**config.mk**
```make
export PLATFORM = asap7
export DESIGN_NAME = hall_filter
export DESIGN_NICKNAME = d
export VERILOG_FILES = /design/src/rtl/hall_filter.sv
export SDC_FILE = /design/constraint.sdc
export NUM_CORES = 1
export LEC_CHECK = 0
export BUFFER_PORTS_ARGS = -buffer_cell BUFx2_ASAP7_75t_R
export CORE_ASPECT_RATIO = 0.75
export CORE_MARGIN = 1.5
export CORE_UTILIZATION = 55
export CORNER = TC
export DETAILED_ROUTE_END_ITERATION = 10
export MAX_ROUTING_LAYER = M5
export PLACE_DENSITY = 0.77
export SLEW_MARGIN = 10
export SYNTH_ARGS = -nofsm -noshare
export SYNTH_HDL_FRONTEND = slang
export SYNTH_SLANG_ARGS = --single-unit
```
**constraint.sdc**
```tcl
# times in ps, capacitances in fF
create_clock -name clk -period 270 [get_ports clk]
set_input_delay 67.5 -clock clk [delete_from_list [all_inputs] [get_ports clk]]
set_output_delay 67.5 -clock clk [all_outputs]
set_load 1 [all_outputs]
```
**src/rtl/hall_filter.sv**
```systemverilog
// hall_filter: synchronizes and glitch-filters two active-low Hall sensors,
// emits falling-edge pulses and a rotation-stall flag.
// Optional feature macro: HALL_GLITCH_CNT_EN adds the saturating glitch_cnt port.
module hall_filter #(
    parameter int SYNC_STAGES    = 2,
    parameter int FILTER_CYCLES  = 64,
    parameter int TIMEOUT_CYCLES = 50000000
) (
    input  logic        clk,
    input  logic        rst,
    input  logic        hall_1_raw,
    input  logic        hall_2_raw,
    output logic        hall_1,
    output logic        hall_2,
    output logic        edge_1,
    output logic        edge_2,
    output logic        stalled
`ifdef HALL_GLITCH_CNT_EN
    ,
    output logic [15:0] glitch_cnt
`endif
);
    localparam int CW = $clog2(FILTER_CYCLES + 1);
    localparam int TW = $clog2(TIMEOUT_CYCLES + 1);
    localparam logic [CW-1:0] C_LAST = CW'(FILTER_CYCLES - 1);
    localparam logic [TW-1:0] T_MAX = TW'(TIMEOUT_CYCLES);

    logic [1:0] raw, s, f, e, differ, done, abort;
    logic [SYNC_STAGES-1:0] sync [2];
    logic [CW-1:0] c [2];
    logic [TW-1:0] t;

    assign raw    = {hall_2_raw, hall_1_raw};
    assign hall_1 = f[0];
    assign hall_2 = f[1];
    assign edge_1 = e[0];
    assign edge_2 = e[1];

    // per-channel filter decisions: accept a level change or abort a pending one
    always_comb begin
        for (int i = 0; i < 2; i++) begin
            s[i]      = sync[i][SYNC_STAGES-1];
            differ[i] = s[i] != f[i];
            done[i]   = differ[i] && c[i] == C_LAST;
            abort[i]  = !differ[i] && c[i] != '0;
        end
    end

    // synchronizer chains, stable-sample counters, filtered levels and edge pulses
    always_ff @(posedge clk or posedge rst) begin
        if (rst) begin
            for (int i = 0; i < 2; i++) begin
                sync[i] <= '1;
                c[i]    <= '0;
            end
            f <= 2'b11;
            e <= 2'b00;
        end else begin
            for (int i = 0; i < 2; i++) begin
                sync[i] <= {sync[i][SYNC_STAGES-2:0], raw[i]};
                c[i]    <= (!differ[i] || done[i]) ? '0 : c[i] + CW'(1);
                if (done[i]) f[i] <= s[i];
                e[i] <= done[i] & ~s[i];
            end
        end
    end

    // stall timer: cleared once by any filtered falling edge, saturates at the timeout
    always_ff @(posedge clk or posedge rst) begin
        if (rst) begin
            t       <= '0;
            stalled <= 1'b1;
        end else if (|e) begin
            t       <= '0;
            stalled <= 1'b0;
        end else if (t != T_MAX) begin
            t <= t + TW'(1);
            if (t == T_MAX - TW'(1)) stalled <= 1'b1;
        end
    end

`ifdef HALL_GLITCH_CNT_EN
    logic [16:0] gsum;
    assign gsum = 17'(glitch_cnt) + 17'(abort[0]) + 17'(abort[1]);

    // saturating count of aborted transitions across both channels
    always_ff @(posedge clk or posedge rst) begin
        if (rst) glitch_cnt <= '0;
        else     glitch_cnt <= gsum[16] ? 16'hFFFF : gsum[15:0];
    end
`endif
endmodule
```
**asap7_excerpts/config.mk**
```make
# Excerpt of asap7/config.mk
# A value set with ?= is a default, which the design's own settings replace.
export DONT_USE_CELLS          = *x1p*_ASAP7* *xp*_ASAP7*
export DONT_USE_CELLS          += SDF* ICG*
export MIN_ROUTING_LAYER       ?= M2
export MIN_CLK_ROUTING_LAYER   ?= M4
export MAX_ROUTING_LAYER       ?= M7
```
**asap7_excerpts/tech.lef**
```lef
# Excerpt of asap7/lef/asap7_tech_1x_201209.lef
LAYER M1
  TYPE ROUTING ;
  DIRECTION VERTICAL ;
  PITCH 0.036 ;
  WIDTH 0.018 ;
END M1
LAYER M2
  TYPE ROUTING ;
  DIRECTION HORIZONTAL ;
  WIDTH 0.018 ;
  PITCH 0.045 0.036 ;
END M2
LAYER M3
  TYPE ROUTING ;
  DIRECTION VERTICAL ;
  PITCH 0.036 ;
  WIDTH 0.018 ;
END M3
LAYER M4
  TYPE ROUTING ;
  DIRECTION HORIZONTAL ;
  PITCH 0.048 ;
  WIDTH 0.024 ;
END M4
LAYER M5
  TYPE ROUTING ;
  DIRECTION VERTICAL ;
  PITCH 0.048 ;
  WIDTH 0.024 ;
END M5
LAYER M6
  TYPE ROUTING ;
  DIRECTION HORIZONTAL ;
  PITCH 0.064 ;
  WIDTH 0.032 ;
END M6
LAYER M7
  TYPE ROUTING ;
  DIRECTION VERTICAL ;
  PITCH 0.064 ;
  WIDTH 0.032 ;
  TYPE ROUTING ;
  DIRECTION VERTICAL ;
END M7
# Excerpt of asap7/lef/asap7sc7p5t_28_R_1x_220121a.lef
SITE asap7sc7p5t
  CLASS CORE ;
  SIZE 0.054 BY 0.270 ;
END asap7sc7p5t
```
**asap7_excerpts/setRC.tcl**
```tcl
# Excerpt of asap7/setRC.tcl
# kohm/um and fF/um, for estimates until the routed wires are extracted.
set_layer_rc -layer M2 -resistance 4.62311E-02 -capacitance 1.84542E-01
set_layer_rc -layer M3 -resistance 3.63251E-02 -capacitance 1.53955E-01
set_layer_rc -layer M4 -resistance 2.03083E-02 -capacitance 1.89434E-01
set_layer_rc -layer M5 -resistance 1.93005E-02 -capacitance 1.71593E-01
set_layer_rc -layer M6 -resistance 1.18619E-02 -capacitance 1.76146E-01
set_layer_rc -layer M7 -resistance 1.25311E-02 -capacitance 1.47030E-01
set_wire_rc -signal -resistance 3.23151E-02 -capacitance 1.73323E-01
set_wire_rc -clock -resistance 5.13971E-02 -capacitance 1.44549E-01
```
**asap7_excerpts/cells.lib**
```liberty
/* Parts of the Liberty data used for synthesis and timing (excerpt, values as in the source).
   Cells: for some kinds of gate, the type with the most total area after synthesis of run 1. It
   also covers part of the worst setup path after synthesis of run 1. Some of that path's arcs have
   their delay table, in full. Where several tables fit an arc's edges, the slowest sets its delay;
   tables that set no delay on this path are left out. Units and nominal conditions, the same in
   each file, are given once. Other cells, attributes and tables are omitted. */
/* asap7/lib/NLDM/asap7sc7p5t_SEQ_RVT_TT_nldm_220123.lib */
library (asap7sc7p5t_SEQ_RVT_TT_nldm_220123) {
  delay_model : table_lookup;
  capacitive_load_unit (1,ff);
  leakage_power_unit : "1pW";
  time_unit : "1ps";
  voltage_unit : "1V";
  nom_temperature : 25;
  nom_voltage : 0.7;
  operating_conditions (PVT_0P7V_25C) {
    process : 1;
    temperature : 25;
    voltage : 0.7;
  }
  cell (DFFASRHQNx1_ASAP7_75t_R) {
    area : 0.37908;
    leakage_power () {
      value : 288.555;
    }
    pin (QN) {
      direction : output;
      function : "IQN";
      max_capacitance : 46.08;
    }
    pin (CLK) {
      direction : input;
      capacitance : 0.462899;
      rise_capacitance : 0.462899;
      fall_capacitance : 0.461096;
    }
    pin (D) {
      direction : input;
      capacitance : 0.561679;
      rise_capacitance : 0.561679;
      fall_capacitance : 0.558755;
    }
    pin (RESETN) {
      direction : input;
      capacitance : 0.73979;
      rise_capacitance : 0.73979;
      fall_capacitance : 0.737324;
    }
    pin (SETN) {
      direction : input;
      capacitance : 1.07945;
      rise_capacitance : 1.07724;
      fall_capacitance : 1.07945;
    }
    ff (IQN,IQNN) {
      clear : "!SETN";
      clocked_on : "CLK";
      next_state : "!D";
      preset : "!RESETN";
    }
  }
}
/* asap7/lib/NLDM/asap7sc7p5t_SIMPLE_RVT_TT_nldm_211120.lib.gz */
library (asap7sc7p5t_SIMPLE_RVT_TT_nldm_211120) {
  lu_table_template (delay_template_7x7_x1) {
    variable_1 : input_net_transition;
    variable_2 : total_output_net_capacitance;
  }
  cell (AND3x1_ASAP7_75t_R) {
    area : 0.08748;
    leakage_power () {
      value : 100.76;
    }
    pin (Y) {
      direction : output;
      function : "(A * B * C)";
      max_capacitance : 46.08;
    }
    pin (A) {
      direction : input;
      capacitance : 0.589755;
      rise_capacitance : 0.589102;
      fall_capacitance : 0.589755;
    }
    pin (B) {
      direction : input;
      capacitance : 0.553015;
      rise_capacitance : 0.553015;
      fall_capacitance : 0.541101;
    }
    pin (C) {
      direction : input;
      capacitance : 0.55229;
      rise_capacitance : 0.55229;
      fall_capacitance : 0.539277;
    }
  }
  cell (NAND2x1_ASAP7_75t_R) {
    area : 0.08748;
    leakage_power () {
      value : 91.2355;
    }
    pin (Y) {
      direction : output;
      function : "(!A) + (!B)";
      max_capacitance : 46.08;
    }
    pin (A) {
      direction : input;
      capacitance : 0.990183;
      rise_capacitance : 0.990183;
      fall_capacitance : 0.953971;
    }
    pin (B) {
      direction : input;
      capacitance : 0.990331;
      rise_capacitance : 0.988843;
      fall_capacitance : 0.990331;
    }
  }
  cell (OR3x1_ASAP7_75t_R) {
    area : 0.08748;
    leakage_power () {
      value : 98.7865;
    }
    pin (Y) {
      direction : output;
      function : "(A) + (B) + (C)";
      max_capacitance : 46.08;
    }
    pin (A) {
      direction : input;
      capacitance : 0.591509;
      rise_capacitance : 0.591509;
      fall_capacitance : 0.589412;
    }
    pin (B) {
      direction : input;
      capacitance : 0.553062;
      rise_capacitance : 0.541743;
      fall_capacitance : 0.553062;
    }
    pin (C) {
      direction : input;
      capacitance : 0.553348;
      rise_capacitance : 0.540973;
      fall_capacitance : 0.553348;
    }
  }
  cell (OR4x2_ASAP7_75t_R) {
    area : 0.11664;
    pin (Y) {
      direction : output;
      function : "(A) + (B) + (C) + (D)";
      max_capacitance : 92.16;
      timing () {
        related_pin : "B";
        timing_sense : positive_unate;
        timing_type : combinational;
        cell_fall (delay_template_7x7_x1) {
          index_1 ("5, 10, 20, 40, 80, 160, 320");
          index_2 ("1.44, 2.88, 5.76, 11.52, 23.04, 46.08, 92.16");
          values ( \
            "43.1085, 47.8234, 55.2315, 67.2003, 87.857, 126.236, 201.376", \
            "44.1778, 48.8869, 56.2745, 68.2831, 88.9584, 127.305, 202.46", \
            "46.3221, 51.0314, 58.4394, 70.4482, 91.1228, 129.491, 204.631", \
            "51.0508, 55.7372, 63.1759, 75.1788, 95.8553, 134.223, 209.364", \
            "59.5007, 64.3237, 71.7995, 83.9042, 104.627, 142.949, 218.109", \
            "72.8647, 77.8764, 85.657, 97.9835, 119.124, 157.907, 233.111", \
            "93.4562, 98.8641, 107.138, 119.927, 141.388, 180.28, 255.974" \
          );
        }
      }
    }
    pin (A) {
      direction : input;
      capacitance : 0.594252;
      rise_capacitance : 0.594252;
      fall_capacitance : 0.593237;
    }
    pin (B) {
      direction : input;
      capacitance : 0.551577;
      rise_capacitance : 0.539858;
      fall_capacitance : 0.551577;
    }
    pin (C) {
      direction : input;
      capacitance : 0.548324;
      rise_capacitance : 0.536945;
      fall_capacitance : 0.548324;
    }
    pin (D) {
      direction : input;
      capacitance : 0.565738;
      rise_capacitance : 0.553435;
      fall_capacitance : 0.565738;
    }
  }
  cell (XOR2x2_ASAP7_75t_R) {
    area : 0.16038;
    pin (Y) {
      direction : output;
      function : "(A * !B) + (!A * B)";
      max_capacitance : 92.16;
      timing () {
        related_pin : "B";
        timing_sense : negative_unate;
        timing_type : combinational;
        when : "A";
        cell_rise (delay_template_7x7_x1) {
          index_1 ("5, 10, 20, 40, 80, 160, 320");
          index_2 ("1.44, 2.88, 5.76, 11.52, 23.04, 46.08, 92.16");
          values ( \
            "32.5345, 36.3248, 42.84, 54.7157, 77.7193, 123.356, 214.509", \
            "34.2749, 38.0655, 44.5554, 56.4433, 79.4343, 125.095, 216.234", \
            "37.7394, 41.5295, 48.0387, 59.902, 82.9035, 128.555, 219.702", \
            "43.6157, 47.4716, 53.9766, 65.8144, 88.7999, 134.452, 225.6", \
            "52.0016, 55.7896, 62.2897, 74.1808, 97.1982, 142.854, 233.986", \
            "63.9462, 67.7605, 74.2719, 86.1931, 109.219, 154.952, 246.014", \
            "81.2097, 85.0174, 91.5746, 103.507, 126.559, 172.199, 263.328" \
          );
        }
      }
    }
    pin (A) {
      direction : input;
      capacitance : 0.920837;
      rise_capacitance : 0.839147;
      fall_capacitance : 0.920837;
    }
    pin (B) {
      direction : input;
      capacitance : 0.972031;
      rise_capacitance : 0.972031;
      fall_capacitance : 0.964337;
    }
  }
}
```
* Word-level counts from Yosys, hierarchy flattened
Index checks and enable logic that the tools add are counted.
** Storage, ports and cells
- Register bits :: 49
- Input bits :: 4
- Output and inout port bits :: 5
- Logic and storage cells :: 39
** Operators by class
- Add/sub/neg operators :: 3
- Equal/unequal tests :: 6
- Muxes and demuxes :: 7
- Bitwise gates (word level) :: 4
- Reductions and logical operators :: 10
** Operator list (count)
- two-way mux 26 bit :: 2
- adder 26 x 1 -> 26 bit, second input constant :: 1
- equality test 26 bit, second input constant :: 1
- inequality test 26 bit, second input constant :: 1
- adder 7 x 1 -> 7 bit, second input constant :: 2
- equality test 7 x 6 -> 1 bit, second input constant :: 2
- two-way mux 7 bit :: 2
- nonzero test 2 bit :: 2
- two-way mux 1 bit :: 3
- bitwise AND 1 bit :: 2
- logical AND 1 bit :: 2
- zero test 1 bit :: 2
- logical OR 1 bit :: 2
- inequality test 1 bit :: 2
- NOT 1 bit :: 2
- AND reduction 2 bit :: 1
- OR reduction 2 bit :: 1

* Logic depth before layout (Yosys ltp)
Gate-level depths: netlist of run 1.
- Depth after elaboration :: 4
- Mapped depth :: 6
- Gate-level depth less buffers :: 5

* Worst setup path after synthesis of run 1
No wires, ideal clock.
- Kind :: flip-flop to flip-flop
- From :: reg t[1]
- To :: reg t[17]
- Library setup time :: 18.8 ps
- Arrival :: 286.4 ps
- Required time :: 251.2 ps
- Path slack :: -35.2 ps
- Stages on the path, launching flop included :: 7
- Path buffers :: 1
- Period minus slack after synthesis :: 305.2 ps
- Path through :: DFFASRHQNx1 -> OR4x2 -> OR3x1 -> BUFx6f -> OR4x1 -> XOR2x2 -> AND2x2
** Between the ends
- Word-level cells in the longest chain between the ends :: 3
- Elaborated cells on any way between the ends :: 5
- Those cells by class :: 1 x add/sub; 1 x eq/ne; 2 x mux; 1 x reduce/logical
** RTL lines
- start, declared :: line 31 : logic [TW-1:0] t;
- start signal, assigned :: line 77 : t <= t + TW'(1);
- adder 26 x 1 -> 26 bit :: line 77
- two-way mux 26 bit :: line 76 : end else if (t != T_MAX) begin
- two-way mux 26 bit :: line 73 : end else if (|e) begin
Several ways; a longest one is shown, not always the timed one. The select of a mux whose other input is x is not followed.
A chain may end at the register's enable or synchronous reset.

* Worst setup path after layout of run 1
Ends and elaborated chain as after synthesis.

* The excerpt's cells in the synthesized netlist of run 1
** Cells by type
- DFFASRHQNx1 :: count 49, area of all instances 18.575 um2
- AND3x1 :: count 28, area of all instances 2.449 um2
- NAND2x1 :: count 18, area of all instances 1.575 um2
- OR3x1 :: count 17, area of all instances 1.487 um2
- XOR2x2 :: count 9, area of all instances 1.443 um2
- OR4x2 :: count 1, area of all instances 0.117 um2
- other types (17) :: count 77, area of all instances 7.159 um2
- all cells :: count 199, area of all instances 32.805 um2

* Slew, load and delay along the worst setup path after synthesis of run 1
No wires, ideal clock.
** Launch
- Kind :: flip-flop to flip-flop
- Launch clock arrival :: 0.0 ps
** Arc by arc
- DFFASRHQNx1 :: arc CLK -> QN, edge in and out rise -> fall, input slew 0.0 ps, fanout 5, load 3.62 fF, cell delay 68.9 ps
- OR4x2 :: arc B -> Y, edge in and out fall -> fall, input slew 42.8 ps, fanout 6, load 4.11 fF, cell delay 59.5 ps
- OR3x1 :: arc A -> Y, edge in and out fall -> fall, input slew 27.0 ps, fanout 1, load 1.20 fF, cell delay 34.0 ps
- BUFx6f :: arc A -> Y, edge in and out fall -> fall, input slew 15.5 ps, fanout 9, load 5.38 fF, cell delay 21.6 ps
- OR4x1 :: arc D -> Y, edge in and out fall -> fall, input slew 10.9 ps, fanout 3, load 2.46 fF, cell delay 46.6 ps
- XOR2x2 :: arc B -> Y, edge in and out fall -> rise, input slew 26.3 ps, fanout 1, load 0.53 fF, cell delay 37.2 ps
- AND2x2 :: arc B -> Y, edge in and out rise -> rise, input slew 9.5 ps, fanout 1, load 0.56 fF, cell delay 18.7 ps
** At the end point
- Arrival :: 286.4 ps
- Required time :: 251.2 ps
- Path slack :: -35.2 ps

==> run_results.csv, run 1 <==
group,metric,value,unit
floorplanning,dieWidth,11.92,um
worst_setup_path,critPathMaxStageDelay,69,ps
timing,fin_crit_sh,104.9,%
layout,num-fill-cells,281,
timing,tightest_slew,99.13,ps
floorplanning,core-area,57.39,um2
timing,timing.final.ws_setup,-13.20,ps
cts,clk_latency,57,ps
timing,setup_violations,11,
layout,multiInputGateArea,13.31,um2
synthesis,synth_xor_area_share,4.933,%
detailed_routing,wl_m3,273,um
layout,n_antenna_cell,0,
worst_setup_path,crit_buf_inv,0,
timing,slew_headroom,69.02,%
timing,fin_crit,283.2,ps
run_status,status,"finished, violations left",
cts,cts-root-buf,"BUFx2",
cts,cts_tree,"built",
worst_setup_path,end_kind,"flip-flop",
timing,finClkSkew,6.634,ps
detailed_routing,via_per_inst,6.368,
detailed_routing,wl_per_cell,1.542,um
floorplanning,num_rows,24,
detailed_routing,drt_iter0_drc,63,
layout,area_delta_synth_final,24.22,%
synthesis,synth-seq-cells,49,
flow_run,drv_cap,0,
run_status,violations,"setup timing",
synthesis,synth_comb_area_leader,"simple AND/OR/NAND/NOR gates",
timing,hold_ws,14.25,ps
grt,grt_max_degree,28,
worst_setup_path,critPathTopFamily,"simple AND/OR/NAND/NOR gates",
floorplanning,dieArea,115.5,um2
cts,clk_pin_slew_worst_paths,45,ps
min_path,hold_path.class,"primary input to asynchronous set/reset pin",
timing,max_freq,3531,MHz
worst_setup_path,critPathArrivalTime,326,ps
timing,rsz0062_at_grt,"true",
worst_setup_path,r2r_setup_slack,-13,ps
detailed_routing,wl_m2,205,um
worst_setup_path,worstSetupPathType,"flip-flop to flip-flop",
synthesis,synth_compound_area_share,6.400,%
detailed_routing,drt-pass1-iter-count,4,
worst_setup_path,crit_slowest_cell,"DFFASRHQNx1",
layout,drive_above_1_share,28.62,%
synthesis,synth.avg_cell_area,0.1648,um2
power_and_ir_drop,peakVddDrop,2.134,mV
detailed_routing,dr_total_vias,2197,
synthesis,syn_area,32.81,um2
cts,numCtsBuffers,5,
grt,grt_pass1_vias,2013,
place,place_congestion,0.5903,
worst_setup_path,crit_fanout,6,
worst_setup_path,crit_chain,"OR4x2 > OR3x2 > OR4x1 > XOR2x2 > AND2x2",
power_and_ir_drop,pwr_density_cell,6310,nW/um2
place,hpwlAfterDp,392.9,um
grt,globalRouteTotalUtil,7.968,%
detailed_routing,routed_wl,532,um
synthesis,synthCells,199,
layout,nets,300,
synthesis,synth_fa_ha_area_share,0,%
synthesis,ys_types,23,
layout,seq_area,18.57,um2
grt,grt_remaining_overflow,0,
timing,fin_tns_setup,-61.23,ps
power_and_ir_drop,leakagePower,31.76,nW
timing,finalHoldViolCount,0,
synthesis,yosys_warnings,1,
worst_setup_path,crit_required,313,ps
detailed_routing,ant_nets,0,
timing,slew_viol_final,0,
floorplanning,num_io_pins,9,
detailed_routing,drc,0,
worst_setup_path,startpoint_type,"flip-flop",
cts,htreeDepth,2,
cts,cts_max_path_buffers,2,
grt,grt_pass1_wl,904,um
floorplanning,die_h,9.688,um
cts,cts_sinks,49,
floorplanning,start_util,57.16,%
synthesis,seq_area_frac_synth,56.62,%
place,port_buffers,8,
detailed_routing,m4_length,42,um
synthesis,yosys.area_share.simple,28.93,%
-- repair_timing --
item	in CTS	in global routing
endpoints found under the hold margin	0	2
gates resized for setup	3	0
setup buffers	3	0
endpoints found under the setup margin	16	16
hold buffers	0	2
pin swaps	8	2
-- sequential cells by signal, summed over array words and instances (netlist names) --
signal and flops:
c 14, stalled 1, f 2, e 2, sync 2, t 26, s 2
-- through the flow --
stage	cell area (um2)	worst slack, ps	utilization (%)	total power, mW	std cells
6_report	40.75	-13.20	71.01	0.2571	345
2_1_floorplan	34.90	-30.22	-	0.1525	247
3_3_place_gp	39.48	-14.43	68.80	0.1577	332
4_1_cts	40.61	-12.03	70.76	0.2579	343
3_5_place_dp	39.48	-17.71	68.80	0.1581	332
5_1_grt	40.75	-20.47	71.01	0.2655	345
-- power by group --
part | total (mW) | switching (mW) | leakage (nW) | internal, mW
logic | 0.0219 | 0.0139 | 23.7 | 0.00803
registers | 0.132 | 0.00206 | 7.35 | 0.130
clock network | 0.103 | 0.0685 | 0.759 | 0.0348
-- cell families after synthesis --
family	after synthesis
xor+xnor	10
simple gates	103
compound gates	18
other cells	1
flops	49
buf+inv	18
-- final timing paths --
check,endpoint,cells past startpoint,from
max,t[17],5,t[1]
min,c[13],2,rst
max reg2reg,t[17],5,t[1]
min reg2reg,s[1],1,sync[0]
max in group asynchronous,sync[2],3,rst
min in group clk,sync[2],2,hall_1_raw
-- metal layers --
metal  part of all wire, %  up-vias  track usage [%]
M2                      39     1222            14.38
M1                       -      839                -
M3                      51      123            11.99
M5                     2.1        0            1.914
M4                     7.9       13            1.656
M6                       0        0                -
M7                       0        -                -
-- final cells by class --
class                      instances  area share, %
tie                               49          5.259
tap                               48          3.435
inverter                          14          1.538
multi-input combinational        131          32.67
timing repair buffer              46          9.803
clock inverter                     2         0.3936
sequential                        49          45.58
clock buffer                       6          1.324
-- placed cells by master, fill, tap and decap left out, drive strengths merged --
cell,Yosys,routed
BUF,4,52
DFFASRHQN,49,49
TIEHI,1,49
AND3,29,29
NAND2,18,18
OR3,18,18
INV,14,16
OR4,12,12
OAI21,10,10
XOR2,9,9
AND4,8,8
AND2,7,7
OR2,6,6
OA211,4,4
AOI21,4,4
OR5,3,3
NOR2,2,2
XNOR2,1,1
-- worst reg2reg max path, stage delays in order, from the launching register on --
cell and delay [ps]:
DFFASRHQNx1 69, OR4x2 50, OR3x2 44, OR4x1 50, XOR2x2 38, AND2x2 19
-- Yosys cell counts --
library cell   n  area [um2]
AND2x2         6      0.5249
AND2x4         1      0.1458
AND3x1        28       2.449
AND3x2         1      0.1021
AND4x1         8      0.8165
AOI21x1        4      0.4666
BUFx2          3      0.2187
BUFx6f         1      0.1458
DFFASRHQNx1   49       18.57
INVx1         14      0.6124
NAND2x1       18       1.575
NOR2x1         2      0.1750
OA211x2        4      0.4666
OAI21x1       10       1.166
OR2x2          6      0.5249
OR3x1         17       1.487
OR3x2          1      0.1021
OR4x1         11       1.123
OR4x2          1      0.1166
OR5x1          3      0.3499
TIEHIx1        1     0.04374
XNOR2x1        1      0.1750
XOR2x2         9       1.443
Power figures use the tool's default switching activity.
==> run 2, diff against run 1 <==
==> constraint.sdc (replaced) <==
# times in ps, capacitances in fF
create_clock -name clk -period 270 [get_ports clk]
set_input_delay 0 -clock clk [delete_from_list [all_inputs] [get_ports clk]]
set_output_delay 0 -clock clk [all_outputs]
set_load 1 [all_outputs]
==> run 2 against run 1 <==
The flow still finishes with violations (setup timing). Register-to-register slack got worse by 3 ps. Count of clock-buffer cells in the layout decreased by 1. Cell count is 3.5% higher. Die area stayed put. Combinational power rose by 11%. Sequential share of layout area decreased by 1.3 points. Clock power grew 6%. Wire length grew 3.6%. Critical path depth grew 1. Sequential cell count unchanged. Via count up 3.8%. Largest cell class unchanged.
==> run_results.csv, run 2 (synthesis gave the netlist of run 1 again) <==
group,metric,value,unit
run_status,status,"finished, violations left",
run_status,violations,"setup timing",
detailed_routing,dr_total_vias,2280,
detailed_routing,routed_wl,551,um
cts,htreeDepth,2,
timing,tightest_slew,103.3,ps
detailed_routing,via_per_inst,6.387,
layout,drive_above_1_share,31.39,%
layout,largest_reg_flops,26,
cts,cts-root-buf,"BUFx2",
timing,setup_violations,13,
detailed_routing,drt-pass1-iter-count,3,
worst_setup_path,crit_required,312,ps
timing,rsz0062_at_grt,"true",
detailed_routing,wl_m2,211,um
floorplanning,dieWidth,11.92,um
place,hpwlAfterDp,385.4,um
cts,cts_max_path_buffers,2,
min_path,hold_path.class,"primary input to asynchronous set/reset pin",
detailed_routing,m4_length,42,um
timing,slew_viol_final,0,
layout,area_delta_synth_final,27.73,%
grt,globalRouteTotalUtil,8.249,%
cts,cts_tree,"built",
timing,timing.final.ws_setup,-16.06,ps
timing,finClkSkew,7.974,ps
floorplanning,num_rows,24,
floorplanning,core-area,57.39,um2
floorplanning,num_io_pins,9,
power_and_ir_drop,pwr_density_cell,6320,nW/um2
power_and_ir_drop,leakagePower,32.36,nW
cts,clk_latency,61,ps
cts,clk_pin_slew_worst_paths,53,ps
worst_setup_path,worstSetupPathType,"flip-flop to flip-flop",
cts,cts_sinks,49,
detailed_routing,ant_nets,0,
timing,fin_tns_setup,-97.54,ps
timing,fin_crit,286.1,ps
worst_setup_path,crit_fanout,6,
layout,largest-register,"t",
detailed_routing,drt_iter0_drc,96,
grt,grt_max_degree,28,
worst_setup_path,r2r_cells,6,
layout,final_cell_mix,"DFFASRHQNx1 (49), TIEHIx1 (49), BUFx3 (35), AND3x1 (28), BUFx2 (27)",
timing,fin_crit_sh,105.9,%
layout,n_antenna_cell,0,
power_and_ir_drop,peakVddDrop,1.961,mV
floorplanning,die_h,9.688,um
timing,max_freq,3496,MHz
cts,numCtsBuffers,5,
layout,top_regs,"t (26), c (14)",
timing,finalHoldViolCount,0,
detailed_routing,wl_m3,283,um
flow_run,drv_cap,0,
place,place_congestion,0.5570,
worst_setup_path,r2r_setup_slack,-16,ps
detailed_routing,top_layer,"M5",
detailed_routing,wl_per_cell,1.543,um
floorplanning,dieArea,115.5,um2
power_and_ir_drop,total_power,0.2648,mW
floorplanning,start_util,57.16,%
grt,grt_remaining_overflow,0,
worst_setup_path,startpoint_type,"flip-flop",
detailed_routing,drc,0,
worst_setup_path,critPathArrivalTime,328,ps
grt,grt_pass1_wl,926,um
layout,nets,312,
grt,grt_pass1_vias,2124,
timing,slew_headroom,67.73,%
worst_setup_path,end_kind,"flip-flop",
place,port_buffers,8,
==> run 2: changes by cell type in the layout (fill, tap and decap cells not counted) <==
cell          before  now
INVx6              0    1
BUFx2             15   27
BUFx8              1    0
INVx3              1    0
BUFx3             34   35
INVx4              1    0
OR2x2              5    6
BUFx6f             2    1
CKINVDCx5p33       0    2
OR2x6              1    0
==> run 2: critical path, cell delays in order (launching register included) <==
cell and delay (ps):
DFFASRHQNx1 71, OR4x2 49, OR3x2 43, BUFx6f 23
OR4x1 41, NAND2x1 14, AND3x1 24
==> run 2: per-layer routing <==
metal,up-vias,global-route usage [%]
M1,863,-
M3,117,12.97
M2,1285,14.13
M4,15,1.832
M5,0,1.989
M7,-,-
M6,0,-
==> run 2: through the flow <==
step | hold WS, ps | setup WS, ps | utilization, % | area (um2) | cells
2_1_floorplan | -10.38 | -30.22 | - | 34.90 | 247
3_3_place_gp | 5.404 | -8.360 | 68.85 | 39.51 | 333
3_5_place_dp | 5.501 | -13.21 | 68.85 | 39.51 | 333
4_1_cts | 4.074 | -19.48 | 72.74 | 41.74 | 356
5_1_grt | 5.767 | -23.21 | 73.02 | 41.90 | 357
6_report | 6.006 | -16.06 | 73.02 | 41.90 | 357
==> run 2: worst paths after layout <==
path,startpoint,end
min,rst,c[11]
max,t[2],t[15]
max in group asynchronous,rst,t[15]
min reg2reg,sync[0],s[1]
min in group clk,hall_2_raw,sync[0]
max reg2reg,t[2],t[15]
==> run 2: cell type report <==
class                   instances  area, um2
clock inverters                 3     0.7582
fillers                       267      15.48
flip-flops and latches         49      18.57
inverters                      14     0.6269
repair buffers                 58      4.811
tie cells                      49      2.143
well taps                      48      1.400
multi-input cells             131      13.22
clock buffers                   5     0.3645
==> run 2: where the power goes <==
group,leakage [nW],switching [mW],internal [mW],total [mW]
Combinational,24.2,0.0146,0.00972,0.0243
Clock,0.779,0.0807,0.0279,0.109
Sequential,7.35,0.00209,0.130,0.132
Total,32.4,0.0974,0.167,0.265
==> run 2: repair_timing <==
item / CTS / global route
hold buffers: 14 / 0
endpoints found under the hold margin: 33 / 0
gates resized for setup: 0 / 2
setup buffers: 1 / 1
endpoints found under the setup margin: 14 / 17
pin swaps: 7 / 4
==> run 3, diff against run 2 <==
- RECOVER_POWER: unset -> 100
==> run 3 against run 2 <==
The flow still finishes with violations (setup timing). Cell count stayed put. Via count is 0.18% higher. Setup slack better by 0.38 ps. Register-to-register slack hardly changed. Maximum frequency is 0.13% higher. Global-route usage stayed put. Sequential power hardly changed. Cell area is 0.21% lower.
==> run_results.csv, run 3 (synthesis gave the netlist of run 1 again) <==
group,metric,value,unit
timing,slew_headroom,38.08,%
detailed_routing,drc,0,
detailed_routing,dr_total_vias,2284,
cts,numCtsBuffers,5,
layout,final_cell_area,41.82,um2
worst_setup_path,critPathArrivalTime,328,ps
floorplanning,dieWidth,11.92,um
worst_setup_path,r2r-start,"t[2]",
cts,clk_pin_slew_worst_paths,53,ps
floorplanning,start_util,57.16,%
detailed_routing,routed_wl,551,um
layout,largest-register,"t",
min_path,whs_path_depth,6,
timing,fin_crit,285.7,ps
detailed_routing,m4_length,45,um
cts,htreeDepth,2,
place,place_congestion,0.5570,
timing,finClkSkew,7.695,ps
floorplanning,num_rows,24,
detailed_routing,wl_per_cell,1.543,um
power_and_ir_drop,peakVddDrop,1.960,mV
cts,cts-root-buf,"BUFx2",
detailed_routing,ant_nets,0,
min_path,hold_path.class,"primary input to flip-flop",
grt,grt_remaining_overflow,0,
floorplanning,die_h,9.688,um
timing,slew_viol_final,0,
detailed_routing,wl_m3,281,um
power_and_ir_drop,total_power,0.2641,mW
timing,finalHoldViolCount,0,
layout,nets,312,
layout,num-fill-cells,267,
worst_setup_path,worstSetupPathType,"flip-flop to flip-flop",
grt,grt_pass1_vias,2124,
grt,grt_max_degree,28,
worst_setup_path,rr_endpoint,"t[15]",
grt,globalRouteTotalUtil,8.249,%
run_status,violations,"setup timing",
place,place_area,39.51,um2
cts,clk_latency,61,ps
power_and_ir_drop,leakagePower,32.08,nW
power_and_ir_drop,power_frac_clock,41.0,%
worst_setup_path,r2r_cells,6,
worst_setup_path,end_kind,"flip-flop",
layout,drive_above_1_share,31.07,%
detailed_routing,wl_m2,208,um
floorplanning,num_io_pins,9,
timing,max_freq,3500,MHz
place,hpwlAfterDp,385.4,um
run_status,status,"finished, violations left",
power_and_ir_drop,power_frac_seq,49.9,%
layout,area_delta_synth_final,27.47,%
power_and_ir_drop,p_comb_share,9.0,%
place,port_buffers,8,
layout,n_antenna_cell,0,
timing,tightest_slew,198.2,ps
detailed_routing,drt-pass1-iter-count,3,
power_and_ir_drop,switchingPower,0.09703,mW
min_path,worstHoldEndpoint,"sync[0]",
detailed_routing,via_per_inst,6.398,
layout,seq_area,18.57,um2
layout,finish.utilization,72.87,%
worst_setup_path,r2r_setup_slack,-16,ps
floorplanning,core-area,57.39,um2
flow_run,drv_cap,0,
worst_setup_path,crit_fanout,6,
detailed_routing,drt_iter0_drc,96,
min_path,min_from,"hall_2_raw",
worst_setup_path,startpoint_type,"flip-flop",
timing,hold_ws,17.57,ps
layout,multiInputGateArea,13.22,um2
power_and_ir_drop,pwr_density_cell,6315,nW/um2
power_and_ir_drop,p_sw_share,36.75,%
layout,final_cell_mix,"DFFASRHQNx1 (49), TIEHIx1 (49), BUFx2 (32), BUFx3 (30), AND3x1 (28)",
timing,fin_tns_setup,-92.77,ps
floorplanning,dieArea,115.5,um2
layout,top_regs,"t (26), c (14)",
timing,rsz0062_at_grt,"true",
power_and_ir_drop,p_int,0.1670,mW
cts,cts_tree,"built",
timing,timing.final.ws_setup,-15.69,ps
layout,largest_reg_flops,26,
timing,setup_violations,13,
grt,grt_pass1_wl,926,um
cts,cts_sinks,49,
cts,cts_max_path_buffers,2,
worst_setup_path,crit_required,312,ps
timing,fin_crit_sh,105.8,%
run 3: cell count changes in the layout (fill, tap and decap cells not counted):
cell,change
INVx2,-1
BUFx2,+5
INVx1,+1
BUFx3,-5
run 3: cell type report:
cell class | count | share of cell area (%)
clock inverter | 3 | 1.813
clock buffer | 5 | 0.8717
inverter | 14 | 1.464
timing repair buffer | 58 | 11.33
tap | 48 | 3.347
tie | 49 | 5.126
multi-input combinational | 131 | 31.62
sequential | 49 | 44.42
run 3: how the worst max path moves through the flow:
| stage | start | end | slack, ps | cells after the start |
|---|---|---|---|---|
| after floorplan | t[1] | t[17] | -30 | 6 |
| after global placement | t[1] | t[15] | -8 | 6 |
| after detailed placement | t[1] | t[15] | -13 | 6 |
| after CTS | t[2] | t[15] | -19 | 6 |
| after global routing | t[2] | t[15] | -23 | 6 |
| final | t[2] | t[15] | -16 | 6 |
run 3: power groups by stage:
| stage | combinational (mW) | clock (mW) | sequential [mW] |
|---|---|---|---|
| 4_1_cts | 0.0239 | 0.108 | 0.132 |
| 6_report | 0.0239 | 0.108 | 0.132 |
| 3_5_place_dp | 0.0204 | 0 | 0.137 |
| 5_1_grt | 0.0256 | 0.115 | 0.132 |
| 3_3_place_gp | 0.0202 | 0 | 0.137 |
| 2_1_floorplan | 0.0144 | 0 | 0.138 |
run 3: worst max-delay path: stages (launching register included):
cell and delay, ps:
DFFASRHQNx1 70, OR4x2 49, OR3x2 43, BUFx6f 23, OR4x1 41, NAND2x1 14
AND3x1 24
run 3: per-layer routing:
metal / global-route usage, % / share of wire (%) / vias up
M4: 1.832 / 8.2 / 15
M1: - / - / 863
M3: 12.97 / 51 / 126
M7: - / 0 / -
M5: 1.989 / 2.7 / 0
M6: - / 0 / 0
M2: 14.13 / 38 / 1280
run 3: metrics by stage:
stage	setup WS (ps)	std cells
after floorplan	-30.22	247
after global placement	-8.360	333
after detailed placement	-13.21	333
after CTS	-19.48	356
after global routing	-23.21	357
final	-15.69	357
run 3: repair_timing:
item,4_1_cts,5_1_grt
hold buffers,14,0
hold endpoints to repair,33,0
resized for setup,0,2
setup buffers,1,1
setup endpoints to repair,14,17
pin swaps,7,4
